$ cat src/rtl/lbp_pkg.sv
// Shared types and helpers for the streaming LBP engine: FSM states,
// neighbour bit positions in the code, and the raster address function.
package lbp_pkg;

    typedef enum logic [2:0] {
        ST_IDLE,
        ST_PRIME,
        ST_FETCH,
        ST_CALC,
        ST_BORDER,
        ST_DONE
    } lbp_state_e;

    localparam int NB_TL = 0;
    localparam int NB_T  = 1;
    localparam int NB_TR = 2;
    localparam int NB_L  = 3;
    localparam int NB_R  = 4;
    localparam int NB_BL = 5;
    localparam int NB_B  = 6;
    localparam int NB_BR = 7;

    function automatic int pix_addr(input int row, input int col, input int width);
        return row * width + col;
    endfunction

endpackage

$ cat src/rtl/lbp_window.sv
// 3x3 sliding window: two stored columns plus the column being fetched, and
// the 8-neighbour comparator tree evaluated as the last pixel arrives.
module lbp_window
    import lbp_pkg::*;
#(
    parameter int DW = 8
) (
    input  logic          clk,
    input  logic          reset,
    input  logic          shift_en,
    input  logic [1:0]    row_sel,
    input  logic [DW-1:0] din,
    input  logic [DW-1:0] th,
    output logic [7:0]    code
);

    logic [DW-1:0] left_q  [3];
    logic [DW-1:0] left_d  [3];
    logic [DW-1:0] mid_q   [3];
    logic [DW-1:0] mid_d   [3];
    logic [DW-1:0] right_q [2];
    logic [DW-1:0] right_d [2];

    // Sum kept one bit wider so centre + th can never wrap.
    function automatic logic nb_set(input logic [DW-1:0] nb, input logic [DW-1:0] ctr,
                                    input logic [DW-1:0] t);
        return {1'b0, nb} >= ({1'b0, ctr} + {1'b0, t});
    endfunction

    always_comb begin
        left_d  = left_q;
        mid_d   = mid_q;
        right_d = right_q;
        if (shift_en) begin
            if (row_sel == 2'd2) begin
                left_d   = mid_q;
                mid_d[0] = right_q[0];
                mid_d[1] = right_q[1];
                mid_d[2] = din;
            end else begin
                right_d[row_sel[0]] = din;
            end
        end
    end

    always_ff @(posedge clk) begin
        if (reset) begin
            left_q  <= '{default: '0};
            mid_q   <= '{default: '0};
            right_q <= '{default: '0};
        end else begin
            left_q  <= left_d;
            mid_q   <= mid_d;
            right_q <= right_d;
        end
    end

    // The bottom-right neighbour is the live read data, so the code is valid
    // in the cycle the third row of the right column returns.
    always_comb begin
        code        = '0;
        code[NB_TL] = nb_set(left_q[0],  mid_q[1], th);
        code[NB_T]  = nb_set(mid_q[0],   mid_q[1], th);
        code[NB_TR] = nb_set(right_q[0], mid_q[1], th);
        code[NB_L]  = nb_set(left_q[1],  mid_q[1], th);
        code[NB_R]  = nb_set(right_q[1], mid_q[1], th);
        code[NB_BL] = nb_set(left_q[2],  mid_q[1], th);
        code[NB_B]  = nb_set(mid_q[2],   mid_q[1], th);
        code[NB_BR] = nb_set(din,        mid_q[1], th);
    end

endmodule

$ cat src/rtl/lbp_stream.sv
// Streaming LBP engine: reads a grey image column by column through a sliding
// 3x3 window and writes one 8-bit code per interior pixel (optionally zeros on the border).
module lbp_stream
    import lbp_pkg::*;
#(
    parameter int IMG_W       = 128,
    parameter int IMG_H       = 128,
    parameter int DW          = 8,
    parameter int AW          = 14,
    parameter int BORDER_ZERO = 0
) (
    input  logic          clk,
    input  logic          reset,
    input  logic          gray_ready,
    input  logic [DW-1:0] lbp_th,
    output logic [AW-1:0] gray_addr,
    output logic          gray_req,
    input  logic [DW-1:0] gray_data,
    output logic [AW-1:0] lbp_addr,
    output logic          lbp_valid,
    output logic [7:0]    lbp_data,
    output logic          finish
);

    localparam logic [AW-1:0] ONE      = AW'(1);
    localparam logic [AW-1:0] COL_LAST = AW'(IMG_W - 2);
    localparam logic [AW-1:0] ROW_LAST = AW'(IMG_H - 2);
    localparam logic [AW-1:0] W_MAX    = AW'(IMG_W - 1);
    localparam logic [AW-1:0] H_MAX    = AW'(IMG_H - 1);

    lbp_state_e    state_q, state_d;
    logic [2:0]    idx_q, idx_d, nidx;
    logic [AW-1:0] row_q, row_d, col_q, col_d;
    logic [DW-1:0] th_q, th_d;
    logic          gray_req_q, gray_req_d;
    logic [AW-1:0] gray_addr_q, gray_addr_d;
    logic          lbp_valid_q, lbp_valid_d;
    logic [AW-1:0] lbp_addr_q, lbp_addr_d;
    logic [7:0]    lbp_data_q, lbp_data_d;
    logic          finish_q, finish_d;
    logic          rd_vld_q, rd_vld_d;
    logic [1:0]    rd_row_q, rd_row_d;
    logic [7:0]    code;

    function automatic logic [AW-1:0] addr_of(input logic [AW-1:0] row, input logic [AW-1:0] col);
        return AW'(pix_addr(int'(row), int'(col), IMG_W));
    endfunction

    // Prime order is column 0 rows 0..2, then column 1 rows 0..2.
    function automatic logic [1:0] prime_row(input logic [2:0] idx);
        return (idx < 3'd3) ? idx[1:0] : 2'(idx - 3'd3);
    endfunction

    function automatic logic [AW-1:0] prime_col(input logic [2:0] idx);
        return (idx < 3'd3) ? '0 : ONE;
    endfunction

    lbp_window #(.DW(DW)) u_window (
        .clk     (clk),
        .reset   (reset),
        .shift_en(rd_vld_q),
        .row_sel (rd_row_q),
        .din     (gray_data),
        .th      (th_q),
        .code    (code)
    );

    always_comb begin
        state_d     = state_q;
        idx_d       = idx_q;
        nidx        = idx_q + 3'd1;
        row_d       = row_q;
        col_d       = col_q;
        th_d        = th_q;
        gray_req_d  = 1'b0;
        gray_addr_d = gray_addr_q;
        lbp_valid_d = 1'b0;
        lbp_addr_d  = lbp_addr_q;
        lbp_data_d  = lbp_data_q;
        finish_d    = finish_q;
        rd_vld_d    = gray_req_q;
        rd_row_d    = 2'd0;

        case (state_q)
            ST_PRIME: rd_row_d = prime_row(idx_q);
            ST_FETCH: rd_row_d = idx_q[1:0];
            default:  rd_row_d = 2'd0;
        endcase

        case (state_q)
            ST_IDLE: begin
                if (gray_ready) begin
                    th_d        = lbp_th;
                    row_d       = ONE;
                    col_d       = ONE;
                    idx_d       = '0;
                    state_d     = ST_PRIME;
                    gray_req_d  = 1'b1;
                    gray_addr_d = '0;
                end
            end
            ST_PRIME: begin
                gray_req_d = 1'b1;
                if (idx_q != 3'd5) begin
                    idx_d       = nidx;
                    gray_addr_d = addr_of(row_q - ONE + AW'(prime_row(nidx)),
                                          col_q - ONE + prime_col(nidx));
                end else begin
                    idx_d       = '0;
                    state_d     = ST_FETCH;
                    gray_addr_d = addr_of(row_q - ONE, col_q + ONE);
                end
            end
            ST_FETCH: begin
                if (idx_q != 3'd2) begin
                    gray_req_d  = 1'b1;
                    idx_d       = nidx;
                    gray_addr_d = addr_of(row_q - ONE + AW'(nidx[1:0]), col_q + ONE);
                end else begin
                    state_d = ST_CALC;
                end
            end
            ST_CALC: begin
                lbp_valid_d = 1'b1;
                lbp_data_d  = code;
                lbp_addr_d  = addr_of(row_q, col_q);
                idx_d       = '0;
                if (col_q < COL_LAST) begin
                    col_d       = col_q + ONE;
                    state_d     = ST_FETCH;
                    gray_req_d  = 1'b1;
                    gray_addr_d = addr_of(row_q - ONE, col_q + AW'(2));
                end else if (row_q < ROW_LAST) begin
                    row_d       = row_q + ONE;
                    col_d       = ONE;
                    state_d     = ST_PRIME;
                    gray_req_d  = 1'b1;
                    gray_addr_d = addr_of(row_q, '0);
                end else if (BORDER_ZERO != 0) begin
                    row_d   = '0;
                    col_d   = '0;
                    state_d = ST_BORDER;
                end else begin
                    state_d = ST_DONE;
                end
            end
            ST_BORDER: begin
                // Raster walk of the frame: full top/bottom rows, two ends elsewhere.
                lbp_valid_d = 1'b1;
                lbp_data_d  = '0;
                lbp_addr_d  = addr_of(row_q, col_q);
                if (row_q == H_MAX && col_q == W_MAX) begin
                    state_d = ST_DONE;
                end else if (col_q == W_MAX) begin
                    row_d = row_q + ONE;
                    col_d = '0;
                end else if (row_q == '0 || row_q == H_MAX) begin
                    col_d = col_q + ONE;
                end else begin
                    col_d = W_MAX;
                end
            end
            ST_DONE: begin
                finish_d = 1'b1;
            end
            default: begin
                state_d = ST_IDLE;
            end
        endcase
    end

    always_ff @(posedge clk) begin
        if (reset) begin
            state_q     <= ST_IDLE;
            idx_q       <= '0;
            row_q       <= '0;
            col_q       <= '0;
            th_q        <= '0;
            gray_req_q  <= 1'b0;
            gray_addr_q <= '0;
            lbp_valid_q <= 1'b0;
            lbp_addr_q  <= '0;
            lbp_data_q  <= '0;
            finish_q    <= 1'b0;
            rd_vld_q    <= 1'b0;
            rd_row_q    <= '0;
        end else begin
            state_q     <= state_d;
            idx_q       <= idx_d;
            row_q       <= row_d;
            col_q       <= col_d;
            th_q        <= th_d;
            gray_req_q  <= gray_req_d;
            gray_addr_q <= gray_addr_d;
            lbp_valid_q <= lbp_valid_d;
            lbp_addr_q  <= lbp_addr_d;
            lbp_data_q  <= lbp_data_d;
            finish_q    <= finish_d;
            rd_vld_q    <= rd_vld_d;
            rd_row_q    <= rd_row_d;
        end
    end

    assign gray_addr = gray_addr_q;
    assign gray_req  = gray_req_q;
    assign lbp_addr  = lbp_addr_q;
    assign lbp_valid = lbp_valid_q;
    assign lbp_data  = lbp_data_q;
    assign finish    = finish_q;

endmodule

$ cat config.mk
export PLATFORM = asap7
export DESIGN_NAME = lbp_stream
export DESIGN_NICKNAME = d
export VERILOG_FILES = /design/src/rtl/lbp_pkg.sv /design/src/rtl/lbp_window.sv /design/src/rtl/lbp_stream.sv
export SDC_FILE = /design/constraint.sdc
export NUM_CORES = 1
export LEC_CHECK = 0
export ABC_CLOCK_PERIOD_IN_PS = 880
export BUFFER_PORTS_ARGS = -buffer_cell BUFx2_ASAP7_75t_R
export CAP_MARGIN = 20
export CORE_MARGIN = 1.5
export CORE_UTILIZATION = 45
export CORNER = TC
export DETAILED_ROUTE_END_ITERATION = 16
export GPL_TIMING_DRIVEN = 0
export PLACE_DENSITY = 0.72
export SYNTH_ARGS = -nofsm -noshare
export SYNTH_HDL_FRONTEND = slang
export SYNTH_SLANG_ARGS = --single-unit
$ cat constraint.sdc
# times in ps, capacitances in fF
create_clock -name clk -period 880 [get_ports clk]
set_input_delay 44 -clock clk [delete_from_list [all_inputs] [get_ports clk]]
set_output_delay 44 -clock clk [all_outputs]
set_load 5 [all_outputs]
# Word-level counts from Yosys, hierarchy flattened
# Cells that the tools add are included.
[word_totals] regBits=148 out_inout_bits=39 memories=0 latch_bits=0 wordCells=135 ram_bits=0 rom_bits=0
[op_classes] n_eq_ne=20 n_addsub=17 multipliers=0 div=0 n_shift=0 reduce_logical=17 order_cmp=14 n_bitwise=3 muxes=43
[ops] operator="$mux W14" count=15
[ops] operator="$pmux W14 S3" count=2
[ops] operator="$ge A8 B9 Y1" count=8
[ops] operator="$add A14 B14 Y14" count=5
[ops] operator="$pmux W14 S4" count=1
[ops] operator="$add A14 B1 Y14 const B" count=2
[ops] operator="$eq A14 B7 Y1 const B" count=2
[ops] operator="$lt A14 B7 Y1 const B" count=2
[ops] operator="$mux W3" count=9
[ops] operator="$ne A2 B2 Y1 const B" count=9
[ops] operator="$pmux W3 S6" count=1
[ops] operator="$bwmux W16" count=1
[ops] operator="$pmux W8 S2" count=1
[ops] operator="$add A14 B1 Y14" count=1
[ops] operator="$add A14 B2 Y14 const B" count=1
[ops] operator="$add A7 B2 Y7" count=2
[ops] operator="$logic_not A14 Y1" count=1
[ops] operator="$sub A14 B1 Y14 const B" count=1
[ops] operator="$pmux W3 S4" count=1
[ops] operator="$add A8 B8 Y9" count=1
[ops] operator="$demux W8 S1" count=1
[ops] operator="$mux W8" count=1
[ops] operator="$reduce_and A4 Y1" count=2
[ops] operator="$sub A7 B1 Y7 const B" count=1
[ops] operator="other kinds (28)" count=43

# Longest topological paths before layout
# Gate-level depths: netlist of run 1.
[depth] word_depth=7 mapped_depth=17

# By module
# Synthesis of run 1 repeated with hierarchy kept, for this count alone.
[unflattened] hier_cells=1222 hier_area_um2=150.713
[by_module_without_submodules] mod="lbp_stream" n_inst=1 seq_area_each_um2=24.494 area_per_inst_um2=91.810 cells_each=755
[by_module_without_submodules] mod="lbp_window" n_inst=1 seq_area_each_um2=18.662 area_per_inst_um2=58.903 cells_each=467

# Least setup slack after synthesis of run 1
# Ideal clock, no wire load.
[synth_timing] kind="reg-to-reg" startpoint="register col_q[5]" endpoint="register gray_addr_q[13] (netlist: gray_addr[13])" t_arrival_ps=583.7 setup_slack_ps=276.5 stages_incl_launch_ff=18 t_required_ps=860.3 cell_sequence="DFFHQNx1 -> BUFx6f -> OR5x1 -> OR3x1 -> XNOR2x2 -> AND2x2 -> FAx1 -> OR2x2 -> MAJx2 -> AO32x1 -> AO221x1 -> FAx1 -> FAx1 -> XOR2x2 -> XNOR2x1 -> AO221x1 -> AO221x1 -> OA31x2"
[synth_between] elab_chain_cells=5
[synth_rtl] item="start: declaration" line_no="lbp_stream.sv:33" text="logic [AW-1:0] row_q, row_d, col_q, col_d;"
[synth_rtl] item="start signal: assignment" line_no="lbp_stream.sv:191" text="col_q <= col_d;"
[synth_rtl] item="$sub A14 B1 Y14" line_no="lbp_stream.sv:107" text="col_q - ONE + prime_col(nidx));"
[synth_rtl] item="$add A14 B1 Y14" line_no="lbp_stream.sv:107"
[synth_rtl] item="$add A14 B14 Y14" line_no="lbp_pkg.sv:24" text="return row * width + col;"
[synth_rtl] item="$mux W14" line_no="lbp_stream.sv:104" text="if (idx_q != 3'd5) begin"
[synth_rtl] item="$pmux W14 S4" line_no="lbp_stream.sv:90" text="case (state_q)"
[synth_rtl] item="end signal: assignment" line_no="lbp_stream.sv:194" text="gray_addr_q <= gray_addr_d;"
[synth_rtl] item="end: declaration" line_no="lbp_stream.sv:36" text="logic [AW-1:0] gray_addr_q, gray_addr_d;"
# Parallel ways exist; a longest one is shown, timed or not. The select of a mux whose other input is x is not followed.
# A chain may end at the register's enable or synchronous reset.

# Worst setup path after layout of run 1
[layout_timing] startpoint="register col_q[3]" endpoint="register gray_addr_q[13] (netlist: gray_addr[13])"
# Same word-level chain as after synthesis.

==> results of run 1 <==
[state kept, by name, summed over array words and instances, names as in the netlist]
register          flops
col_q                14
finish                1
gray_addr            14
gray_req              1
idx_q                 3
lbp_addr             14
lbp_data              8
lbp_valid             1
rd_row_q              2
rd_vld_q              1
row_q                14
state_q               3
th_q                  8
u_window.left_q      24
u_window.mid_q       24
u_window.right_q     16
[routing by layer]
metal / vias up / routed length, um / global-route usage, % / share of wire, %
M2: 5561 / 1230 / 21.4 / 41
M3: 566 / 1440 / 17.4 / 48
M5: 0 / 72 / 1.96 / 2.4
M4: 66 / 260 / 1.83 / 8.7
M1: 3849 / - / - / -
M7: - / 0 / 0 / 0
M6: 0 / 0 / 0 / 0
[worst paths after layout]
path	from	end	slack, ps	cells past startpoint
setup / recovery	col_q[3]	gray_addr[13]	234	16
hold / removal	lbp_th[2]	th_q[2]	6	3
setup reg to reg	col_q[3]	gray_addr[13]	234	16
hold reg to reg	lbp_data[2]	lbp_data[2]	52	1
[layout make-up]
type	count	area, um^2	share of cell area (%)
multi-input combinational	730	83.0	54.4
sequential	148	43.2	28.3
buffer	74	5.55	3.64
inverter	125	5.47	3.58
timing repair buffer	73	5.32	3.49
clock buffer	24	5.23	3.43
tap	128	3.73	2.44
clock inverter	7	1.22	0.802
[layout by cell type (no fill, tap or decap), types with 5 or more instances in the layout]
master    instances
AND2x2           42
AND3x1           32
AND4x1            7
AO21x1           42
AO221x1          14
AOI211x1          8
AOI21x1          13
AOI22x1           5
BUFx10           17
BUFx2           144
DFFHQNx1        148
FAx1             22
INVx1           125
MAJx2            44
NAND2x1         109
NOR2x1           34
OA211x2         113
OA21x2           42
OA22x2            7
OAI21x1          21
OAI22x1           5
OR2x2            21
OR3x1            41
OR4x1            12
XNOR2x2          44
XOR2x2           18
[through the flow]
stage	area, um^2	std cells	setup WS [ps]	hold slack (ps)
after floorplan	137	1077	277	50.2
after global placement	145	1261	242	51.6
after detailed placement	145	1261	242	52.7
after CTS	153	1309	240	3.79
after global routing	153	1309	221	0.825
final	153	1309	234	6.30
[power breakdown]
part	internal, mW	switching [mW]
Sequential	0.209	0.00475
Clock	0.130	0.0879
Combinational	0.0855	0.0889
[worst max-delay path: stages, from the launching register on]
cell and delay (ps):
DFFHQNx1 76, OR5x1 69, OR3x1 49, XNOR2x2 42, AND2x2 24, FAx1 32, OR2x2 34, MAJx2 27
AO32x1 29, AO221x1 36, FAx1 34, FAx1 32, XOR2x2 42, XNOR2x1 22, AO221x1 30, AO221x1 22
OA31x2 28
[timing repair]
item / 4_1_cts / 5_1_grt
gates resized for setup: 0 / 0
hold buffers: 17 / 0
hold endpoints to repair: 36 / 0
[logic make-up (layout without fill, tap and decap cells)]
| family | count (synthesis) | after routing |
|---|---|---|
| buffers and inverters | 199 | 303 |
| AO/OA/AOI/OAI | 289 | 289 |
| adder cells (fa/ha/maj) | 66 | 66 |
| flip-flops | 148 | 148 |
| XOR/XNOR | 64 | 64 |
| AND/OR/NAND/NOR | 311 | 311 |
==> flow_summary.yaml, run 1 <==
route:
  ant_nets: 0
  routed_wl_um: 3000
  dr.pass1.iters: 4
  routedWlPerCell_um: 2.29
  route.vias.total: 10000
  drt_drc_violations_left: 0
  drt_iter0_markers: 252
  via_per_inst: 7.67
floorplan:
  rows: 64
  ios: 58
  die_w_um: 20.5
  fp.dieH_um: 20.5
  coreArea_um2: 301
  dieArea_um2: 419
  initial_core_util_pct: 45.5
timing:
  skew_ps: 6.46
  rsz0062_at_grt: "false"
  worstMarginPinSlew_ps: 179
  clock.fmax_mhz: 1550
  fin_crit_ps: 646
  finalCritPeriodShare_pct: 73.4
  final_max_slew_viol_count: 0
  slew_headroom_pct: 44.0
  tns_ps: 0
  finalHoldViolCount: 0
  setup_viol: 0
power:
  total_power_uw: 606
  ir_drop_uv: 1310
  power_leakage_nw: 146
  power_density_nw_per_um2: 3970
place:
  port_buffers: 56
  gp_congestion: 0.572
  dp_hpwl_um: 2290
yosys:
  netlist_area_um2: 137
  synth_top_area_cell: "DFFHQNx1"
  synth_compound_area_share_pct: 25.0
  synth_top_area_share_pct: 31.5
  yosys.cell_types.count: 41
  avgSynthCellArea_um2: 0.127
  synth_most_common_cell: "DFFHQNx1"
  synth_seq_cells: 148
  synth_comb_area_leader: "compound AO/OA/AOI/OAI gates"
  synthArstFlopShare_pct: 0
  synth_xor_area_share_pct: 7.50
  synth-warning-count: 1
  ys_top_cells_by_count: "DFFHQNx1 (148), INVx1 (125), OA211x2 (113)"
  yosys.area_share.simple_pct: 20.5
  syn_nets: 1118
  synthCells: 1077
  synth-seq-area-share_pct: 31.5
  netlist_top_cells_area: "DFFHQNx1 (31%), OA211x2 (9.6%), NAND2x1 (7.0%)"
  synth_flop_cell: "DFFHQNx1"
  yosys.area_share.adder_pct: 7.48
global_routing:
  grt_pass1_vias: 8899
  grt_max_degree: 17
  track_usage_pct: 8.76
  grt_first_pass_wirelength_um: 4650
  grt_overflow: 0
finish:
  nNetsFinal: 1210
  fillers: 1522
  fin_util_pct: 50.7
  antenna-diode-count: 0
  layout-drive-gt1-share_pct: 44.0
  syn2layout_area_growth_pct: 11.3
critical_path:
  path_class: "flip-flop to flip-flop"
  cp-end-kind: "flip-flop"
  start_kind: "flip-flop"
  cp.arrival_ps: 718
  crit_required_ps: 951
  worst-path-max-fanout: 8
outcome:
  status: "completed"
clocking:
  cts_setup_buffers: 0
  cts_tree: "done"
  clk_latency_ps: 88
  cts_max_level: 4
  numCtsBuffers: 17
  clk_path_buf_depth: 2
  clkTransAtPathRegs_ps: 16
  clock-sinks: 148
  clockRootBuffer: "BUFx4"
min_path:
  hp-class: "primary input to flip-flop"
job:
  max-cap-violations: 0
Power figures use the tool's default switching activity.
==> run 2, diff against run 1 <==
--- a/config.mk
+++ b/config.mk
@@ -5,7 +5,7 @@
 export SDC_FILE = /design/constraint.sdc
 export NUM_CORES = 1
 export LEC_CHECK = 0
-export ABC_CLOCK_PERIOD_IN_PS = 880
+export ABC_CLOCK_PERIOD_IN_PS = 585
 export BUFFER_PORTS_ARGS = -buffer_cell BUFx2_ASAP7_75t_R
 export CAP_MARGIN = 20
 export CORE_MARGIN = 1.5
@@ -13,7 +13,7 @@
 export CORNER = TC
 export DETAILED_ROUTE_END_ITERATION = 16
 export GPL_TIMING_DRIVEN = 0
-export PLACE_DENSITY = 0.72
+export PLACE_DENSITY = 0.74
 export SYNTH_ARGS = -nofsm -noshare
 export SYNTH_HDL_FRONTEND = slang
 export SYNTH_SLANG_ARGS = --single-unit
==> constraint.sdc (replaced) <==
# times in ps, capacitances in fF
create_clock -name clk -period 585 [get_ports clk]
set_input_delay 29.25 -clock clk [delete_from_list [all_inputs] [get_ports clk]]
set_output_delay 29.25 -clock clk [all_outputs]
set_load 5 [all_outputs]
==> flow_summary.yaml, run 2 (synthesized netlist as in run 1, its figures left out) <==
finish:
  layout-drive-gt1-share_pct: 46.0
  finalNonFillerCells: 1348
  syn2layout_area_growth_pct: 14.6
  largestRegisters: "u_window.left_q (24), u_window.mid_q (24), u_window.right_q (16)"
  mostFrequentLayoutCell: "BUFx2"
  antenna-diode-count: 0
  design_area_um2: 157
  nNetsFinal: 1248
  layout_common_cells: "BUFx2 (158), DFFHQNx1 (147), INVx1 (125), OA211x2 (113), NAND2x1 (109)"
  fin_util_pct: 52.2
min_path:
  min_from: "lbp_th[7]"
  whs_endpoint: "th_q[7]"
  min_path_cells: 4
  hp-class: "primary input to flip-flop"
floorplan:
  rows: 64
  die_w_um: 20.5
  fp.dieH_um: 20.5
  dieArea_um2: 419
  ios: 58
  initial_core_util_pct: 45.5
  coreArea_um2: 301
route:
  wl_m3_um: 1490
  drt-m2-wl_um: 1220
  ant_nets: 0
  dr.pass1.iters: 4
  routedWlPerCell_um: 2.28
  route.vias.total: 10300
  drt_drc_violations_left: 0
  routed_wl_um: 3070
  dr_wl_m4_um: 289
  drt_iter0_markers: 215
  via_per_inst: 7.64
timing:
  tns_ps: -1.91
  final_max_slew_viol_count: 0
  whs_ps: 5.03
  finalHoldViolCount: 0
  worstMarginPinSlew_ps: 125
  rsz0062_at_grt: "true"
  clock.fmax_mhz: 1700
  layout_setup_ws_ps: -1.91
  setup_viol: 1
  skew_ps: 6.95
  finalCritPeriodShare_pct: 100
  slew_headroom_pct: 60.9
  fin_crit_ps: 587
global_routing:
  track_usage_pct: 8.96
  grt_overflow: 0
  grt_pass1_vias: 9260
  grt_first_pass_wirelength_um: 4750
  grt_max_degree: 18
place:
  dp_hpwl_um: 2270
  gp_congestion: 0.591
  dp_cells: 1261
  port_buffers: 56
  pre_cts_ws_ps: -53.9
  dpl_cell_area_um2: 145
critical_path:
  cp.arrival_ps: 660
  regToRegSetupSlack_ps: -2
  r2r-start: "col_q[2]"
  crit_required_ps: 658
  worst-path-max-fanout: 6
  path_class: "flip-flop to flip-flop"
  start_kind: "flip-flop"
  r2r_cells: 18
  r2r_end: "gray_addr[13]"
  crit_path_start: "col_q[2]"
  cp-end-kind: "flip-flop"
outcome:
  status: "complete, but fails checks"
  violations: "negative setup slack"
power:
  ir_drop_uv: 2140
  p_switching_uw: 296
  intPower_uw: 619
  power_leakage_nw: 150
  swShare_pct: 32.3
  p_comb_share_pct: 29.5
  total_power_uw: 915
  power_frac_clock_pct: 35.4
  power_density_nw_per_um2: 5820
  seq_power_share_pct: 35.0
clocking:
  clk_path_buf_depth: 2
  clockRootBuffer: "BUFx4"
  clk_latency_ps: 89
  clkTransAtPathRegs_ps: 22
  cts_tree: "done"
  cts_max_level: 4
  numCtsBuffers: 17
  clock-sinks: 148
job:
  max-cap-violations: 0
-- run 2: cell count changes in the layout (fill, tap and decap cells not counted), sizes merged --
| cell | change |
|---|---|
| BUF | +33 |
| CKINVDC | +8 |
| INV | -2 |
-- run 2: layout make-up --
type / count / area, um^2
Inverter: 125 / 5.47
Sequential cell: 148 / 43.2
Tap cell: 128 / 3.73
Multi-Input combinational cell: 730 / 83.1
Buffer: 72 / 5.38
Fill cell: 1506 / 144
Timing Repair Buffer: 113 / 8.56
Clock buffer: 19 / 4.24
Clock inverter: 13 / 3.62
-- run 2: what timing repair did --
item	4_1_cts	5_1_grt
setup endpoints to repair	8	3
setup buffers	12	10
endpoints found under the hold margin	38	0
hold buffers	35	0
gates resized for setup	8	0
pin swaps	12	5
-- run 2: metal layers --
metal / vias up / track usage (%) / share of wire, %
M1: 3927 / - / -
M2: 5668 / 21.6 / 40
M3: 625 / 18.0 / 49
M4: 69 / 1.93 / 9.4
M5: 4 / 1.95 / 2.1
M6: 2 / 0 / 0
M7: - / 0 / 0.065
-- run 2: worst max path at each step --
stage | cells past startpoint | to
global route | 18 | gray_addr[13]
CTS | 18 | gray_addr[13]
floorplan | 17 | gray_addr[13]
detailed placement | 17 | gray_addr[13]
finish | 18 | gray_addr[13]
global placement | 16 | gray_addr[13]
-- run 2: power groups by stage --
stage	registers [mW]	clock network [mW]	logic (mW)
2_1_floorplan	0.331	0	0.228
5_1_grt	0.320	0.337	0.280
4_1_cts	0.321	0.326	0.266
3_3_place_gp	0.332	0	0.257
3_5_place_dp	0.332	0	0.259
6_report	0.320	0.324	0.270
-- run 2: critical path: stages, from the launching register on --
cell	delay, ps
DFFHQNx1	53
BUFx6f	23
OR5x1	47
OR3x2	40
BUFx3	22
OAI21x1	11
AND2x2	26
FAx1	25
OR2x2	31
MAJx2	27
AO32x1	29
AO221x1	35
FAx1	30
FAx1	29
XOR2x2	41
XNOR2x1	21
AO221x1	30
AO221x1	23
OA31x2	28
==> run 3, diff against run 2 <==
--- a/config.mk
+++ b/config.mk
@@ -5,6 +5,7 @@
 export SDC_FILE = /design/constraint.sdc
 export NUM_CORES = 1
 export LEC_CHECK = 0
+export ABC_AREA = 1
 export ABC_CLOCK_PERIOD_IN_PS = 585
 export BUFFER_PORTS_ARGS = -buffer_cell BUFx2_ASAP7_75t_R
 export CAP_MARGIN = 20
==> flow_summary.yaml, run 3 <==
route:
  drt_drc_violations_left: 0
  routed_wl_um: 3090
  top_layer_used: "M6"
  drt_iter0_markers: 268
  dr_wl_m4_um: 351
  wl_m3_um: 1450
  routedWlPerCell_um: 2.08
  drt-m2-wl_um: 1240
  dr.pass1.iters: 4
  ant_nets: 0
  route.vias.total: 10700
  via_per_inst: 7.21
timing:
  clock.fmax_mhz: 1760
  slew_headroom_pct: 68.7
  setup_viol: 0
  whs_ps: 8.21
  fin_crit_ps: 568
  worstMarginPinSlew_ps: 100
  layout_setup_ws_ps: 17.4
  final_max_slew_viol_count: 0
  finalCritPeriodShare_pct: 97.0
  skew_ps: 6.49
  finalHoldViolCount: 0
power:
  power_density_nw_per_um2: 12500
  seq_power_share_pct: 19.8
  p_switching_uw: 939
  power_leakage_nw: 149
  swShare_pct: 46.4
  p_comb_share_pct: 66.3
  intPower_mw: 1.08
  power_frac_clock_pct: 13.8
  ir_drop_uv: 5710
yosys:
  synth_most_common_cell: "INVx1"
  ys_top_cells_by_count: "INVx1 (209), DFFHQNx1 (148), NAND2x1 (148)"
  synth_flop_cell: "DFFHQNx1"
  synth_top_area_share_pct: 29.8
  yosys.cell_types.count: 42
  avgSynthCellArea_um2: 0.119
  synth-seq-area-share_pct: 29.8
  syn_nets: 1263
  synth_seq_cells: 148
  synthArstFlopShare_pct: 0
  netlist_top_cells_area: "DFFHQNx1 (30%), NAND2x1 (8.9%), OA211x2 (7.2%)"
  synthCells: 1222
  synth-warning-count: 1
  synth_top_area_cell: "DFFHQNx1"
  netlist_area_um2: 145
clocking:
  numCtsBuffers: 17
  cts_max_level: 4
  clockRootBuffer: "BUFx4"
  clkTransAtPathRegs_ps: 17
  clock-sinks: 148
  clk_latency_ps: 87
  cts_tree: "done"
  clk_path_buf_depth: 2
critical_path:
  path_class: "flip-flop to flip-flop"
  cp-end-kind: "flip-flop"
  worst-path-max-fanout: 5
  cp.arrival_ps: 646
  crit_required_ps: 663
  slowest_delay_ps: 70
  regToRegSetupSlack_ps: 17
  start_kind: "flip-flop"
  slowest_stage: "DFFHQNx1"
  cp_cell_sequence: "NOR2x2, NAND2x2, NOR2x1, NAND2x1, NOR2x1, NAND2x2, BUFx3, XOR2x2, AND2x2, FAx1, MAJx2, AO21x1, FAx1, FAx1, NOR2x1, AO221x1, AOI211x1, AOI21x1"
global_routing:
  track_usage_pct: 8.58
  grt_overflow: 0
  grt_max_degree: 17
  grt_pass1_vias: 9787
  grt_first_pass_wirelength_um: 4860
floorplan:
  rows: 65
  dieArea_um2: 438
  initial_core_util_pct: 46.2
  fp.dieH_um: 20.9
  ios: 58
  coreArea_um2: 314
  die_w_um: 20.9
place:
  port_buffers: 57
  dp_cells: 1409
  gp_congestion: 0.569
  pre_cts_ws_ps: -34.7
  dp_hpwl_um: 2470
finish:
  layout_common_cells: "INVx1 (208), DFFHQNx1 (148), NAND2x1 (145), BUFx2 (142), OA211x2 (90)"
  layout-drive-gt1-share_pct: 34.2
  largestRegisters: "u_window.left_q (24), u_window.mid_q (24), u_window.right_q (16)"
  fin_util_pct: 51.6
  fillers: 1622
  antenna-diode-count: 0
  nNetsFinal: 1387
  syn2layout_area_growth_pct: 11.8
  multiInputGateArea_um2: 87.2
  register_area_um2: 43.2
  finalNonFillerCells: 1488
  mostFrequentLayoutCell: "INVx1"
min_path:
  hp-class: "primary input to flip-flop"
job:
  max-cap-violations: 0
outcome:
  status: "completed"
run 3: changes by cell type after synthesis, moves of 19 or more:
| cell | delta |
|---|---|
| OA21x2 | +19 |
| OAI21x1 | +20 |
| OA211x2 | -23 |
| AO21x1 | +35 |
| INVx1 | +84 |
| AOI21x1 | +45 |
| BUFx2 | -23 |
| NOR2x1 | +31 |
| NAND2x1 | +39 |
| MAJx2 | -32 |
| XOR2x2 | +22 |
| XNOR2x2 | -40 |
run 3: cells by family (layout without fill, tap and decap cells):
logic type / Yosys count / after routing / share of synthesized area (%)
AO/OA/AOI/OAI: 382 / 382 / 29.8
XOR/XNOR: 45 / 45 / 4.99
adder cells (fa/ha/maj): 34 / 34 / 4.19
buffers and inverters: 279 / 415 / 10.2
flip-flops: 148 / 148 / 29.8
AND/OR/NAND/NOR: 334 / 334 / 21.1
run 3: final timing paths:
path	depth (start not counted)	from	endpoint
setup reg to reg	18	col_q[2]	gray_addr[12]
setup / recovery	18	col_q[2]	gray_addr[12]
hold / removal	4	lbp_th[1]	th_q[1]
hold reg to reg	1	gray_req	rd_vld_q
run 3: per-layer routing:
metal  vias to the layer above  GRT usage (%)
M1                        4240              -
M2                        5865           20.8
M3                         555           16.7
M4                          62           2.74
M5                           4           1.53
M6                           0              0
M7                           -              0
run 3: area by class of cell:
| cell class | instances | area share (%) |
|---|---|---|
| buffer | 59 | 2.99 |
| clock buffer | 23 | 2.60 |
| clock inverter | 8 | 0.630 |
| inverter | 220 | 6.12 |
| multi-input combinational | 795 | 53.8 |
| sequential | 148 | 26.6 |
| tap | 130 | 2.34 |
| timing repair buffer | 105 | 4.86 |
run 3: stage by stage:
stage               power [mW]  TNS (ps)  area [um^2]
floorplan                 1.59         0          145
finish                    2.02         0          162
detailed placement        1.74     -68.3          153
global placement          1.72     -57.7          153
global route              2.10     -3.14          162
CTS                       2.02     -6.14          161
run 3: worst max-delay path, delay by kind of cell, from the launching register on:
| family | cells | cell delay (ps) |
|---|---|---|
| xor+xnor | 1 | 31 |
| compound gates | 4 | 93 |
| simple gates | 8 | 189 |
| flops | 1 | 70 |
| fa+ha+maj | 4 | 148 |
| buf+inv | 1 | 23 |
run 3: repair_timing:
action | 4_1_cts | 5_1_grt
hold buffers | 33 | 0
endpoints found under the hold margin | 20 | 0
pin swaps | 2 | 10
setup buffers | 3 | 12
endpoints found under the setup margin | 4 | 3
resized for setup | 1 | 5
run 3: power groups by stage:
stage	registers, mW	logic [mW]	clock network, mW
floorplan	0.410	1.18	0
global placement	0.413	1.31	0
detailed placement	0.414	1.32	0
CTS	0.402	1.33	0.282
global route	0.404	1.40	0.293
finish	0.402	1.34	0.280
